<file path="src/rtl/uart_tx_arbiter_if.sv">
// Requester and UART_TX handshake bundle for the round-robin UART_TX arbiter.
// The arbiter connects through the slave modport; requesters and the UART side connect through master.
interface uart_tx_arbiter_if #(
  parameter int N = 4
);
  logic [N-1:0]   Req;
  logic [8*N-1:0] Req_Data;
  logic [N-1:0]   Lock;
  logic [N-1:0]   Ack;
  logic [N-1:0]   Err;
  logic [N-1:0]   Grant;
  logic [7:0]     TX_Data_In;
  logic           TX_Data_Ready;
  logic           TX_Data_Send;
  logic           TX_UBusy;
  logic           Busy;

  modport master (
    output Req, Req_Data, Lock, TX_UBusy,
    input  Ack, Err, Grant, TX_Data_In, TX_Data_Ready, TX_Data_Send, Busy
  );

  modport slave (
    input  Req, Req_Data, Lock, TX_UBusy,
    output Ack, Err, Grant, TX_Data_In, TX_Data_Ready, TX_Data_Send, Busy
  );
endinterface

</file>
<file path="src/rtl/uart_tx_arbiter.sv">
// Round-robin arbiter sharing one UART_TX among N byte requesters, with lock
// bursts, per-byte acknowledge and a start-of-transmission timeout.
module uart_tx_arbiter #(
  parameter int N       = 4,
  parameter int TIMEOUT = 16,
  parameter int TW      = 5
) (
  input logic               Clk,
  input logic               RST,
  uart_tx_arbiter_if.slave  bus
);

  localparam int IW = (N > 1) ? $clog2(N) : 1;

  typedef enum logic [2:0] {IDLE, ARB, LOAD, SEND, WAIT_LO} state_t;

  state_t        state;
  logic [IW-1:0] ptr;
  logic [IW-1:0] owner;
  logic [IW-1:0] win_idx;
  logic [IW-1:0] next_idx;
  logic          win_found;
  logic          lock_flag;
  logic [TW-1:0] tcnt;
  logic [N-1:0]  grant;
  logic [N-1:0]  ack;
  logic [N-1:0]  err;
  logic [7:0]    data_in;
  logic          data_ready;
  logic          data_send;
  logic          busy;

  // A locked owner that still requests keeps the channel; otherwise scan from ptr.
  always_comb begin
    // NOTE: every output of this block gets a default first, so no latch is inferred.
    win_found = 1'b0;
    win_idx   = '0;
    if (lock_flag && bus.Req[owner]) begin
      win_found = 1'b1;
      win_idx   = owner;
    end else begin
      for (int k = 0; k < N; k++) begin
        if (!win_found && bus.Req[(int'(ptr) + k) % N]) begin
          win_found = 1'b1;
          win_idx   = IW'((int'(ptr) + k) % N);
        end
      end
    end
  end

  assign next_idx = (owner == IW'(N - 1)) ? '0 : owner + 1'b1;

  // NOTE: sequential state uses non-blocking assignments only.
  always_ff @(posedge Clk or negedge RST) begin
    if (!RST) begin
      state      <= IDLE;
      ptr        <= '0;
      owner      <= '0;
      lock_flag  <= 1'b0;
      tcnt       <= '0;
      grant      <= '0;
      ack        <= '0;
      err        <= '0;
      data_in    <= '0;
      data_ready <= 1'b0;
      data_send  <= 1'b0;
      busy       <= 1'b0;
    end else begin
      ack <= '0;
      err <= '0;
      case (state)
        IDLE: begin
          if (|bus.Req) begin
            state <= ARB;
            busy  <= 1'b1;
          end
        end
        ARB: begin
          if (win_found) begin
            owner      <= win_idx;
            grant      <= N'(1) << win_idx;
            data_in    <= bus.Req_Data[8*win_idx +: 8];
            data_ready <= 1'b1;
            state      <= LOAD;
          end else begin
            grant <= '0;
            busy  <= 1'b0;
            state <= IDLE;
          end
        end
        LOAD: begin
          data_ready <= 1'b0;
          data_send  <= 1'b1;
          tcnt       <= '0;
          state      <= SEND;
        end
        SEND: begin
          if (bus.TX_UBusy) begin
            data_send <= 1'b0;
            state     <= WAIT_LO;
          end else if (tcnt == TW'(TIMEOUT - 1)) begin
            // The transmitter never started: drop the byte and release the channel.
            data_send <= 1'b0;
            err       <= grant;
            grant     <= '0;
            lock_flag <= 1'b0;
            ptr       <= next_idx;
            busy      <= 1'b0;
            state     <= IDLE;
          end else begin
            tcnt <= tcnt + 1'b1;
          end
        end
        WAIT_LO: begin
          if (!bus.TX_UBusy) begin
            ack       <= grant;
            grant     <= '0;
            ptr       <= next_idx;
            lock_flag <= bus.Lock[owner];
            busy      <= |bus.Req;
            state     <= (|bus.Req) ? ARB : IDLE;
          end
        end
        default: state <= IDLE;
      endcase
    end
  end

  assign bus.Ack           = ack;
  assign bus.Err           = err;
  assign bus.Grant         = grant;
  assign bus.TX_Data_In    = data_in;
  assign bus.TX_Data_Ready = data_ready;
  assign bus.TX_Data_Send  = data_send;
  assign bus.Busy          = busy;

endmodule

</file>
<file path="src/flat_wrapper.sv">
// flat-port wrapper written by rule: the top's interface ports become plain ports
module uart_tx_arbiter_flat 
#(
  parameter int N       = 4,
  parameter int TIMEOUT = 16,
  parameter int TW      = 5
)
  (Clk, RST, bus_Req, bus_Req_Data, bus_Lock, bus_TX_UBusy, bus_Ack, bus_Err, bus_Grant, bus_TX_Data_In, bus_TX_Data_Ready, bus_TX_Data_Send, bus_Busy);
  uart_tx_arbiter_if #(.N(N)) bus_i ();
  input logic Clk;
  input logic RST;
  input wire logic [$bits(bus_i.Req)-1:0] bus_Req;
  input wire logic [$bits(bus_i.Req_Data)-1:0] bus_Req_Data;
  input wire logic [$bits(bus_i.Lock)-1:0] bus_Lock;
  input wire logic [$bits(bus_i.TX_UBusy)-1:0] bus_TX_UBusy;
  output wire logic [$bits(bus_i.Ack)-1:0] bus_Ack;
  output wire logic [$bits(bus_i.Err)-1:0] bus_Err;
  output wire logic [$bits(bus_i.Grant)-1:0] bus_Grant;
  output wire logic [$bits(bus_i.TX_Data_In)-1:0] bus_TX_Data_In;
  output wire logic [$bits(bus_i.TX_Data_Ready)-1:0] bus_TX_Data_Ready;
  output wire logic [$bits(bus_i.TX_Data_Send)-1:0] bus_TX_Data_Send;
  output wire logic [$bits(bus_i.Busy)-1:0] bus_Busy;
  assign bus_i.Req = bus_Req;
  assign bus_i.Req_Data = bus_Req_Data;
  assign bus_i.Lock = bus_Lock;
  assign bus_i.TX_UBusy = bus_TX_UBusy;
  assign bus_Ack = bus_i.Ack;
  assign bus_Err = bus_i.Err;
  assign bus_Grant = bus_i.Grant;
  assign bus_TX_Data_In = bus_i.TX_Data_In;
  assign bus_TX_Data_Ready = bus_i.TX_Data_Ready;
  assign bus_TX_Data_Send = bus_i.TX_Data_Send;
  assign bus_Busy = bus_i.Busy;
  uart_tx_arbiter #(.N(N), .TIMEOUT(TIMEOUT), .TW(TW)) u_core (.Clk(Clk), .RST(RST), .bus(bus_i));
endmodule
</file>
<file path="config.mk">
export PLATFORM = asap7
export DESIGN_NAME = uart_tx_arbiter_flat
export DESIGN_NICKNAME = d
export VERILOG_FILES = /design/src/rtl/uart_tx_arbiter_if.sv /design/src/rtl/uart_tx_arbiter.sv /design/src/flat_wrapper.sv
export SDC_FILE = /design/constraint.sdc
export NUM_CORES = 1
export LEC_CHECK = 0
export BUFFER_PORTS_ARGS = -buffer_cell BUFx2_ASAP7_75t_R
export CAP_MARGIN = 10
export CORE_MARGIN = 1.2
export CORE_UTILIZATION = 59
export CORNER = TC
export DETAILED_ROUTE_END_ITERATION = 6
export GPL_ROUTABILITY_DRIVEN = 1
export PLACE_DENSITY = 0.95
export SLEW_MARGIN = 20
export SYNTH_ARGS = -nofsm -noshare
export SYNTH_HDL_FRONTEND = slang
export SYNTH_SLANG_ARGS = --single-unit
</file>
<file path="constraint.sdc">
# times in ps, capacitances in fF
create_clock -name Clk -period 750 [get_ports Clk]
set_clock_uncertainty 20 [all_clocks]
set_input_delay 0 -clock Clk [delete_from_list [all_inputs] [get_ports Clk]]
set_output_delay 0 -clock Clk [all_outputs]
set_load 2 [all_outputs]
</file>
After elaboration in Yosys (flattened, before gate mapping) --
Index checks and enable logic that the tools add are counted.
Operators by class: add/subtract/negate cells 5, $lt $le $gt $ge 5, equality and inequality tests 14, shift operators 2, muxes and demuxes 65, bitwise gates (word level) 3, reduce and logical (&&, ||, !) cells 25
Operators with widths (count):
- 2-to-1 mux 4 bit | 9
- variable part select 32 x 6 -> 8 bit | 1
- 2-to-1 mux 1 bit | 26
- 2-to-1 mux 2 bit | 10
- one-hot mux 3 bit (5 select lines) | 1
- binary-select mux 1 bit (select 2 bit) | 6
- < comparator 3 x 4 -> 1 bit (second input constant) | 3
- 2-to-1 mux 3 bit | 4
- one-hot mux 4 bit (3 select lines) | 1
- 2-to-1 mux 5 bit | 2
- one-hot mux 5 bit (2 select lines) | 1
- inequality test 2 bit (second input constant) | 4
- AND reduction 4 bit | 2
- equality test 3 x 2 -> 1 bit (second input constant) | 2
- < comparator 2 x 3 -> 1 bit (second input constant) | 2
- inequality test 2 x 1 -> 1 bit (second input constant) | 3
- one-hot mux 1 bit (2 select lines) | 3
- AND reduction 2 bit | 3
- AND reduction 3 bit | 2
- AND reduction 6 bit | 1
- nonzero test 2 bit | 3
- OR reduction 2 bit | 3
- adder 5 x 1 -> 5 bit (second input constant) | 1
- equality test 5 x 4 -> 1 bit (second input constant) | 1
- 16 further kinds | 25
Storage, ports and cells: bits in registers 36, input bits 43, output and inout port bits 23, word-level logic and storage cells 131

Logic depth before layout (Yosys ltp) --
Gate-level depths: netlist of the first run.
depth in word-level cells 20, gate-level depth with buffers 8, mapped depth without buffers 7

Worst setup path before layout of the first run --
OpenSTA, ideal clock, no wires.
path type register -> register, from register u_core.owner[0], to register u_core.data_in[0] (netlist: u_core.bus.TX_Data_In[0]), setup time 19.0 ps, arrival time 291.2 ps, required time 711.0 ps, setup slack 419.8 ps, stages on the path, launching flop included 9, buffers on the path 1, period minus slack after synthesis 330.2 ps, cell sequence DFFASRHQNx1 AND2x4 AO21x1 AO22x2 AO211x2 NAND2x2 BUFx6f AO221x1 AO31x2
On the way: cells in the longest elaborated chain, start to end 5, elaborated cells between the ends (all ways) 7, those cells by class shift (1); mux (4); reduce/logical (2)
Ends and longest elaborated chain:
- from (decl) | RTL line uart_tx_arbiter.sv:19 | logic [IW-1:0] owner;
- from (signal assigned) | RTL line uart_tx_arbiter.sv:80 | owner <= win_idx;
- binary-select mux 1 bit (select 2 bit) | RTL line uart_tx_arbiter.sv:38 | if (lock_flag && bus.Req[owner]) begin
- 2-to-1 mux 1 bit (implied by the code) | RTL line uart_tx_arbiter.sv:38
- logical AND 1 bit | RTL line uart_tx_arbiter.sv:38
- 2-to-1 mux 2 bit / 2-to-1 mux 1 bit (equally long branches) | RTL line uart_tx_arbiter.sv:38
- variable part select 32 x 6 -> 8 bit / AND reduction 2 bit (equally long branches)
- to (signal assigned) | RTL line uart_tx_arbiter.sv:82 | data_in <= bus.Req_Data[8*win_idx +: 8];
- to (decl) | RTL line uart_tx_arbiter.sv:28 | logic [7:0] data_in;
Parallel ways exist; a longest one is shown, timed or not. The select of a mux whose other input is x is not followed. A chain may end at the register's enable or synchronous reset.

Final worst setup path of the first run --
Ends and elaborated chain as after synthesis.

==> impl_metrics.csv, run 1 <==
group,metric,value,unit
floorplanning,core,54.7,µm²
cells_and_area,nets,441,
sta,slew_viol_final,0,
min_path,hold_path_end,"u_core.bus.TX_Data_In[1]$_DFFE_PN0P_",
power,netSwitchingFraction,42.5,%
yosys,syn_avg_cell_area,0.137,µm²
place,dpl.cell_count,390,
detailed_routing,detail_route.wl_per_cell,2.17,µm
yosys,ys_ff_latch,36,
yosys,synth-simple-area-share,23.6,%
cells_and_area,area_growth,35.0,%
cells_and_area,num_antenna_cells,0,
clock_network,cts_made_buffers,5,
detailed_routing,via_per_inst,6.81,
detailed_routing,wl_m2,241,µm
sta,fin_ws,335,ps
critical_path,start_kind,"flip-flop",
clock_network,cts_root_buf,"BUFx2",
critical_path,crit_type,"reg2reg",
detailed_routing,m4_length,118,µm
yosys,yosysSeqAreaShare,40.5,%
sta,clock.fmax,2410,MHz
min_path,min_path_cells,5,
yosys,yosys-top-cells-area,"DFFASRHQNx1 (41%), AND2x2 (8.8%), AO221x1 (6.9%), AO31x2 (5.5%), INVx1 (5.2%)",
yosys,ys.flop_type,"DFFASRHQNx1",
power,pwr-share-seq,28.5,%
min_path,hold_path.class,"in2reg",
detailed_routing,drc,0,
clock_network,clockBufferDepth,2,
power,clock_power_share,10.0,%
floorplanning,initial_core_util,61.5,%
yosys,synth_cell_type_count,30,
floorplanning,rows,27,
clock_network,clkSlewWorstSetupHoldPaths,38,ps
power,vdd_drop_max,1910,µV
critical_path,critical_path_required,768,ps
grt,grt_usage,12.2,%
yosys,synthCells,246,
grt,overflow,0,
yosys,synth_area,33.7,µm²
yosys,async_reset_ff_share,100,%
sta,setup_tns,0,ps
critical_path,worst-r2r-setup-slack,335,ps
floorplanning,dieWidth,9.95,µm
yosys,synth-compound-area-share,27.1,%
sta,fin_hold_ws,4.17,ps
sta,slew-limit-headroom,49.5,%
clock_network,cts_tree,"built",
floorplanning,die_h,9.95,µm
grt,grt_max_degree,37,
critical_path,crit-reg2reg-launch,"u_core.owner[0]$_DFFE_PN0P_",
yosys,synth_comb_area_leader,"compound AO/OA/AOI/OAI gates",
grt,grt_pass1_wl,1.46,mm
yosys,synth_most_common_cell,"INVx1",
floorplanning,io_pins,66,
detailed_routing,drt-initial-drc-count,95,
detailed_routing,drtAntennaViolNets,0,
cells_and_area,drive_gt1_share,49.6,%
sta,setup_violations,0,
cells_and_area,register_area,13.6,µm²
place,port-buffer-count,65,
clock_network,htree_levels,2,
flow_run,cap_violations,0,
floorplanning,dieArea,99.1,µm²
place,dp_hpwl,555,µm
critical_path,cp_max_fo,18,
run_status,status,"completed",
power,p_switching,0.000146,W
cells_and_area,nFillCells,240,
cells_and_area,multi_input_area,17.4,µm²
place,gp_congestion,0.551,
power,p_int,0.000197,W
detailed_routing,wl_m3,520,µm
critical_path,timing.rr.end,"u_core.bus.TX_Data_In[0]$_DFFE_PN0P_",
yosys,synth_top_cell_area_share,40.5,%
grt,grt_pass1_vias,2915,
min_path,hp-start,"bus_Req_Data[17]",
critical_path,r2r_cells,9,
yosys,synthAdderAreaFrac,0,%
detailed_routing,drt_first_pass_iters,4,
critical_path,arrival,433,ps
clock_network,clock_latency,55,ps
yosys,synth_top_cell_by_area,"DFFASRHQNx1",
detailed_routing,wirelength,982,µm
critical_path,endpoint_kind,"flip-flop",
power,comb_power_share,61.4,%
sta,tightest_slew,162,ps
clock_network,cts_sinks,36,
power,pwr_density_cell,7530,nW/µm²
detailed_routing,dr_total_vias,3085,
power,power_leakage,30.2,nW
yosys,synth-xor-area-share,0.953,%
clock_network,cts_setup_buffers,0,
cells_and_area,layout.cells.non_filler,453,
place,place_ws,392,ps
yosys,ys_top_cells_by_count,"INVx1 (40), DFFASRHQNx1 (36), AND2x2 (34), NOR2x1 (18), AO221x1 (16)",
sta,period_minus_slack,415,ps
sta,rsz0062_at_grt,"false",
yosys,yosysWarnings,1,
sta,fin_crit_sh,55.3,%
sta,finalHoldViolCount,0,
## layer usage
metal  up-vias  track usage [%]  share of wire, %
M5           0             7.86                10
M6           0                0                 0
M2        1574             20.1                25
M3         335             27.4                53
M1        1111                -                 -
M7           -                0                 0
M4          65             3.82                12
## cell type report
class | instances | area share (%)
multi-input cells | 158 | 38.2
tie cells | 36 | 3.47
clock inverters | 1 | 0.160
inverters | 41 | 3.98
clock buffers | 7 | 1.41
repair buffers | 120 | 19.3
flip-flops and latches | 36 | 30.0
well taps | 54 | 3.47
## sequential cells by signal (all words and copies together) (netlist names)
name	count
u_core.lock_flag	1
u_core.bus.Busy	1
u_core.ptr	2
u_core.bus.Grant	4
u_core.bus.TX_Data_Send	1
u_core.bus.TX_Data_In	8
u_core.bus.Err	4
u_core.state	3
u_core.bus.Ack	4
u_core.owner	2
u_core.tcnt	5
u_core.bus.TX_Data_Ready	1
## placed cells by master (no fill, tap or decap), drive strengths merged
cell type,count
BUF,127
INV,42
DFFASRHQN,36
TIEHI,36
AND2,35
NOR2,18
AO221,16
AO21,13
NAND2,10
OR3,9
OA21,9
AO31,8
AO32,7
OR2,6
AND3,6
OA211,4
OAI21,3
AO22,3
AOI21,2
OA222,2
XNOR2,2
OR4,2
AND4,1
AO211,1
NOR3,1
## power groups by stage
stage	Combinational (W)	Sequential (W)	Clock (W)
finish	0.000210	0.0000976	0.0000343
CTS	0.000198	0.0000965	0.0000335
detailed placement	0.000175	0.0000981	0
floorplan	0.000155	0.0000911	0
global placement	0.000171	0.0000974	0
global route	0.000218	0.0000985	0.0000356
## timing repair
item / in CTS / in global routing
gates resized for setup: 0 / 0
hold endpoints to repair: 60 / 1
hold buffers: 54 / 1
## critical path, stage by stage, from the launching register on
cell and delay [ps]:
DFFASRHQNx1 86, AND2x4 31, AO21x1 25, AO22x2 31, AO211x2 47, NAND2x2 46
AO221x1 46, BUFx2 23, AO31x2 21, BUFx2 18
## metrics by stage
stage	area, µm²	util (%)	total power (W)
global placement	40.7	74.4	0.000268
floorplan	35.2	-	0.000246
CTS	45.4	82.9	0.000328
global route	45.4	83.0	0.000352
detailed placement	40.7	74.4	0.000273
finish	45.4	83.0	0.000342
## worst max-delay path by stage
stage,to,startpoint
global route,u_core.bus.TX_Data_In[0]$_DFFE_PN0P_,u_core.owner[0]$_DFFE_PN0P_
global placement,u_core.bus.TX_Data_In[0]$_DFFE_PN0P_,u_core.owner[0]$_DFFE_PN0P_
floorplan,u_core.bus.TX_Data_In[0]$_DFFE_PN0P_,u_core.owner[0]$_DFFE_PN0P_
detailed placement,u_core.bus.TX_Data_In[6]$_DFFE_PN0P_,u_core.owner[0]$_DFFE_PN0P_
CTS,u_core.bus.TX_Data_In[6]$_DFFE_PN0P_,u_core.owner[0]$_DFFE_PN0P_
finish,u_core.bus.TX_Data_In[0]$_DFFE_PN0P_,u_core.owner[0]$_DFFE_PN0P_
## logic make-up (layout without fill, tap and decap cells)
| kind of cell | Yosys count | count (layout) |
|---|---|---|
| DFF | 36 | 36 |
| buffers and inverters | 51 | 169 |
| other | 1 | 36 |
| xor gates and xnor gates | 2 | 2 |
| AOI/OAI and AO/OA | 68 | 68 |
| and+or+nand+nor | 88 | 88 |
Power figures use the tool's default switching activity.
==> inputs of run 2 (changes only) <==
- CORE_UTILIZATION: 59 -> 49
- PLACE_DENSITY: 0.95 -> 0.86
- clock period: 750 -> 380 ps (I/O delays scaled with it)
==> run 2 against run 1 <==
  * Utilization is 13 points lower
  * Sequential share of layout area is 0.56 points lower
  * Largest cell class unchanged
  * First-iteration DRC count decreased by 20%
  * Register-to-register slack worse by 330 ps
  * Via count fell by 2.6%
  * Sequential power is 96% higher
  * Worst setup slack worse by 330 ps
  * Clock power up 92%
  * Combinational power rose by 98%
==> impl_metrics.csv, run 2 (synthesized netlist as in run 1, its figures left out) <==
group,metric,value,unit
run_status,status,"completed",
critical_path,critical_path_required,413,ps
clock_network,cts_tree,"built",
detailed_routing,drt-initial-drc-count,76,
place,port-buffer-count,65,
floorplanning,initial_core_util,50.6,%
clock_network,clkSlewWorstSetupHoldPaths,36,ps
critical_path,crit-reg2reg-launch,"u_core.ptr[0]$_DFFE_PN0P_",
power,finalPower,0.000672,W
detailed_routing,detail_route.wl_per_cell,1.80,µm
critical_path,r2r_cells,10,
sta,finalHoldViolCount,0,
critical_path,timing.rr.end,"u_core.bus.TX_Data_In[3]$_DFFE_PN0P_",
detailed_routing,m4_length,99,µm
min_path,hold_path_end,"u_core.bus.TX_Data_In[4]$_DFFE_PN0P_",
detailed_routing,wl_m2,241,µm
place,gp_congestion,0.558,
min_path,hold_path.class,"in2reg",
sta,fin_hold_ws,2.47,ps
clock_network,cts-resized-gates,0,
min_path,hp-start,"bus_Req_Data[4]",
detailed_routing,dr_total_vias,3004,
sta,tightest_slew,167,ps
floorplanning,dieArea,114,µm²
grt,grt_pass1_wl,1.29,mm
cells_and_area,final_util,69.6,%
power,power_leakage,30.9,nW
cells_and_area,num_antenna_cells,0,
critical_path,arrival,406,ps
cells_and_area,area_growth,37.5,%
critical_path,worst-r2r-setup-slack,7,ps
cells_and_area,largest_register_ffs,8,
detailed_routing,drtAntennaViolNets,0,
clock_network,clockBufferDepth,2,
place,dp_hpwl,543,µm
detailed_routing,wirelength,840,µm
sta,fin_ws,7.45,ps
clock_network,cts_sinks,36,
place,place_ws,43.5,ps
floorplanning,io_pins,66,
clock_network,cts_made_buffers,5,
clock_network,cts_root_buf,"BUFx2",
floorplanning,die_h,10.7,µm
grt,grt_usage,8.90,%
clock_network,clock_latency,52,ps
cells_and_area,drive_gt1_share,50.6,%
detailed_routing,drt_first_pass_iters,4,
critical_path,cp_max_fo,17,
detailed_routing,drc,0,
detailed_routing,wl_m3,433,µm
grt,overflow,0,
sta,setup_violations,0,
grt,grt_pass1_vias,2887,
sta,setup_tns,0,ps
power,pwr_density_cell,14500,nW/µm²
sta,rsz0062_at_grt,"false",
critical_path,crit_type,"reg2reg",
sta,slew-limit-headroom,47.7,%
cells_and_area,final_cell_mix,"BUFx2 (131), INVx1 (40), DFFASRHQNx1 (36), TIEHIx1 (36), AND2x2 (34)",
floorplanning,core,66.5,µm²
min_path,min_path_cells,5,
floorplanning,dieWidth,10.7,µm
sta,fin_crit_sh,98.0,%
grt,grt_max_degree,37,
detailed_routing,via_per_inst,6.43,
power,vdd_drop_max,4040,µV
clock_network,htree_levels,2,
critical_path,start_kind,"flip-flop",
sta,clock.fmax,2680,MHz
sta,period_minus_slack,373,ps
cells_and_area,nets,449,
cells_and_area,final_common_cell,"BUFx2",
sta,slew_viol_final,0,
flow_run,cap_violations,0,
floorplanning,rows,30,
critical_path,endpoint_kind,"flip-flop",
cells_and_area,nFillCells,340,
## run 2: changes by cell type in the layout (fill, tap and decap cells not counted), sizes merged
cell,previous run,this run
BUF,127,135
## run 2: layout make-up
type | instances | area [µm²] | share of cell area, %
Multi-Input combinational cell | 158 | 17.4 | 37.5
Timing Repair Buffer | 128 | 9.43 | 20.4
Tap cell | 60 | 1.75 | 3.78
Inverter | 41 | 1.81 | 3.91
Clock inverter | 1 | 0.0729 | 0.157
Tie cell | 36 | 1.57 | 3.40
Clock buffer | 7 | 0.642 | 1.39
Sequential cell | 36 | 13.6 | 29.5
## run 2: report_power, final
| part | internal, W | switching, W |
|---|---|---|
| Combinational | 0.000220 | 0.000195 |
| Sequential | 0.000150 | 0.0000405 |
| Clock | 0.0000280 | 0.0000379 |
| Total | 0.000398 | 0.000274 |
## run 2: how the worst max path moves through the flow
stage	start	slack [ps]	endpoint
floorplan	u_core.owner[0]$_DFFE_PN0P_	50	u_core.bus.TX_Data_In[0]$_DFFE_PN0P_
global placement	u_core.owner[0]$_DFFE_PN0P_	51	u_core.bus.TX_Data_In[1]$_DFFE_PN0P_
detailed placement	u_core.owner[0]$_DFFE_PN0P_	43	u_core.bus.TX_Data_In[3]$_DFFE_PN0P_
CTS	u_core.owner[0]$_DFFE_PN0P_	6	u_core.bus.TX_Data_In[3]$_DFFE_PN0P_
global route	u_core.ptr[0]$_DFFE_PN0P_	2	u_core.bus.TX_Data_In[3]$_DFFE_PN0P_
finish	u_core.ptr[0]$_DFFE_PN0P_	7	u_core.bus.TX_Data_In[3]$_DFFE_PN0P_
## run 2: per-stage QoR
step                cell area [µm²]  cells
floorplan                      35.2    281
global placement               41.0    397
detailed placement             41.0    397
CTS                            45.8    461
global route                   46.3    467
finish                         46.3    467
## run 2: repair_timing
item,in CTS,in global routing
setup buffers,0,2
hold buffers,56,4
endpoints found under the hold margin,61,4
endpoints found under the setup margin,0,8
## run 2: worst max-delay path: stages (launching register included)
cell	delay, ps
DFFASRHQNx1	85
AND2x2	34
AO32x1	29
AO21x1	23
AO211x2	28
BUFx3	32
AO32x1	38
AO21x1	24
BUFx2	20
AO31x2	20
BUFx2	18
## run 2: routing by layer
metal	track usage (%)	vias up	share of wire [%]
M1	-	1127	-
M2	16.4	1537	29
M3	19.9	273	52
M4	2.62	67	12
M5	4.21	0	7.9
M6	0	0	0
M7	0	-	0
==> inputs of run 3 (changes only) <==
- ABC_AREA: not set -> 1
- CORE_UTILIZATION: 49 -> 51
- PLACE_DENSITY: 0.86 -> 0.87
==> run 3 against run 2 <==
  * Via count up 20%
  * Hold slack worse by 2.9 ps
  * Sequential cell count unchanged
  * The flow now finishes with violations (hold timing, setup timing)
  * Sequential share of layout area down 6.1 points
  * Utilization up 7.0 points
  * Non-clock buffer count up 67
  * Final cell count up 31%
==> impl_metrics.csv, run 3 <==
group,metric,value,unit
clock_network,cts_made_buffers,5,
sta,fin_ws,-4.25,ps
grt,grt_usage,9.68,%
sta,slew_viol_final,0,
yosys,ys.flop_type,"DFFASRHQNx1",
critical_path,slowest_delay,76,ps
critical_path,worst-r2r-setup-slack,-4,ps
detailed_routing,wirelength,1.02,mm
yosys,synth_cell_type_count,31,
detailed_routing,drt_first_pass_iters,4,
clock_network,clockBufferDepth,2,
yosys,ys_top_cells_by_count,"NOR2x1 (54), NAND2x1 (53), INVx1 (50), AOI21x1 (36), DFFASRHQNx1 (36)",
clock_network,htree_levels,2,
clock_network,clkSlewWorstSetupHoldPaths,37,ps
yosys,synth_top_cell_area_share,33.9,%
sta,fin_hold_ws,-0.384,ps
critical_path,slowest_stage,"DFFASRHQNx1",
critical_path,cp_max_fo,7,
cells_and_area,area_growth,44.9,%
yosys,yosysWarnings,1,
floorplanning,io_pins,66,
power,power_leakage,40.7,nW
clock_network,cts_sinks,36,
cells_and_area,nFillCells,343,
sta,setup_violations,5,
flow_run,cap_violations,0,
place,postPlaceCellArea,48.2,µm²
place,dp_hpwl,611,µm
cells_and_area,largest_register_ffs,8,
yosys,synthCells,322,
detailed_routing,drtAntennaViolNets,0,
power,pwr_density_cell,19300,nW/µm²
place,gp_congestion,0.598,
grt,grt_pass1_wl,1.57,mm
min_path,hold_path.class,"in2reg",
sta,period_minus_slack,384,ps
cells_and_area,final_area,58.3,µm²
floorplanning,rows,32,
critical_path,crit_type,"reg2reg",
place,port-buffer-count,65,
clock_network,cts_tree,"built",
detailed_routing,drt-initial-drc-count,85,
cells_and_area,final_util,76.7,%
floorplanning,dieWidth,11.3,µm
grt,overflow,0,
clock_network,cts_root_buf,"BUFx2",
critical_path,crit_buf_inv,3,
detailed_routing,dr_total_vias,3618,
detailed_routing,detail_route.wl_per_cell,1.66,µm
cells_and_area,final_cell_mix,"BUFx2 (176), NOR2x1 (52), INVx1 (50), NAND2x1 (50)",
critical_path,worst_path_most_repeated_cell,"AOI21x1",
run_status,status,"finished, violations left",
place,place_ws,5.73,ps
power,vdd_drop_max,8880,µV
sta,finalHoldViolCount,2,
clock_network,clock_latency,53,ps
grt,grt_pass1_vias,3427,
detailed_routing,drc,0,
sta,slew-limit-headroom,51.2,%
sta,clock.fmax,2600,MHz
critical_path,critical_path_required,395,ps
cells_and_area,final_common_cell,"BUFx2",
cells_and_area,nets,592,
sta,tightest_slew,156,ps
floorplanning,die_h,11.3,µm
yosys,synth_top_cell_by_area,"DFFASRHQNx1",
yosys,async_reset_ff_share,100,%
sta,fin_crit_sh,101,%
yosys,synth_most_common_cell,"NOR2x1",
critical_path,start_kind,"flip-flop",
yosys,synth_area,40.2,µm²
yosys,ys_ff_latch,36,
critical_path,arrival,399,ps
yosys,yosys-top-cells-area,"DFFASRHQNx1 (34%), NOR2x1 (12%), NAND2x1 (12%), AOI21x1 (10%), INVx1 (5.4%)",
detailed_routing,via_per_inst,5.89,
floorplanning,initial_core_util,52.9,%
critical_path,cp_top_family,"compound AO/OA/AOI/OAI gates",
cells_and_area,drive_gt1_share,42.7,%
floorplanning,core,76.0,µm²
cells_and_area,num_antenna_cells,0,
run_status,violations,"hold timing, setup timing",
critical_path,crit_chain,"BUFx6f > XNOR2x2 > BUFx3 > NOR2x1 > AOI21x1 > NAND2x1 > NOR2x1 > AOI21x1 > INVx6 > AOI21x1 > NOR2x1 > AOI21x1",
yosys,syn_avg_cell_area,0.125,µm²
yosys,yosysSeqAreaShare,33.9,%
critical_path,endpoint_kind,"flip-flop",
power,finalPower,0.00113,W
sta,rsz0062_at_grt,"true",
floorplanning,dieArea,127,µm²
grt,grt_max_degree,37,
==> run 3: cell count changes in the layout (fill, tap and decap cells not counted), sizes merged, moves of 12 or more <==
cell and change:
AND2 -30, AO221 -16, AOI21 +34, BUF +67, INV +12, NAND2 +46
NOR2 +43
==> run 3: path summary, 6_finish.rpt <==
path,from,end,cells after the start
max in group asynchronous,RST,u_core.bus.Ack[0]$_DFF_PN0_,5
min in group asynchronous,RST,u_core.bus.TX_Data_In[6]$_DFFE_PN0P_,5
setup reg to reg,u_core.ptr[0]$_DFFE_PN0P_,u_core.bus.TX_Data_In[0]$_DFFE_PN0P_,12
hold / removal,bus_Req_Data[5],u_core.bus.TX_Data_In[5]$_DFFE_PN0P_,7
hold reg to reg,u_core.tcnt[4]$_DFFE_PN0P_,u_core.tcnt[4]$_DFFE_PN0P_,1
setup / recovery,u_core.ptr[0]$_DFFE_PN0P_,u_core.bus.TX_Data_In[0]$_DFFE_PN0P_,12
==> run 3: layer usage <==
metal  part of all wire [%]  wire length [µm]  vias to the layer above  global-route usage, %
M1                        -                 -                     1433                      -
M2                       31               312                     1886                   18.5
M3                       54               551                      250                   21.7
M4                       11               107                       49                   3.08
M5                      4.7                48                        0                   3.49
M6                        0                 0                        0                      0
M7                        0                 0                        -                      0
==> run 3: cells by family (layout without fill, tap and decap cells) <==
| family | count (synthesis) | in the layout | share of synthesized area, % |
|---|---|---|---|
| compound gates | 78 | 78 | 22.3 |
| xor+xnor | 3 | 3 | 1.20 |
| buf+inv | 63 | 256 | 9.97 |
| flops | 36 | 36 | 33.9 |
| other cells | 1 | 36 | 0.109 |
| simple gates | 141 | 141 | 32.5 |
==> run 3: area by class of cell <==
cell class / count / area, µm² / share of cell area, %
multi-input cells: 222 / 22.8 / 39.1
clock inverters: 1 / 0.117 / 0.200
flip-flops and latches: 36 / 13.6 / 23.4
tie cells: 36 / 1.57 / 2.70
inverters: 53 / 2.51 / 4.30
well taps: 64 / 1.87 / 3.20
clock buffers: 7 / 0.744 / 1.28
repair buffers: 195 / 15.0 / 25.8
==> run 3: timing repair <==
action,CTS,global route
endpoints found under the hold margin,58,3
hold buffers,101,4
resized for setup,0,13
setup buffers,0,8
endpoints found under the setup margin,0,8
==> run 3: metrics by stage <==
| step | instances | setup TNS (ps) |
|---|---|---|
| 5_1_grt | 614 | -103 |
| 6_report | 614 | -11.6 |
| 2_1_floorplan | 357 | 0 |
| 4_1_cts | 598 | 0 |
| 3_3_place_gp | 489 | 0 |
| 3_5_place_dp | 489 | 0 |
==> run 3: worst min-delay path, stage by stage <==
cell and delay [ps]:
BUFx2 15, BUFx2 17, BUFx2 18, NAND2x1 12, AOI21x1 11, NOR2x1 12, AOI21x1 9
==> run 3: where the power goes <==
| group | switching (W) | leakage (nW) | internal (W) |
|---|---|---|---|
| combinational | 0.000518 | 33.8 | 0.000355 |
| clock | 0.0000397 | 1.04 | 0.0000351 |
| sequential | 0.0000260 | 5.87 | 0.000152 |
| total | 0.000584 | 40.7 | 0.000543 |
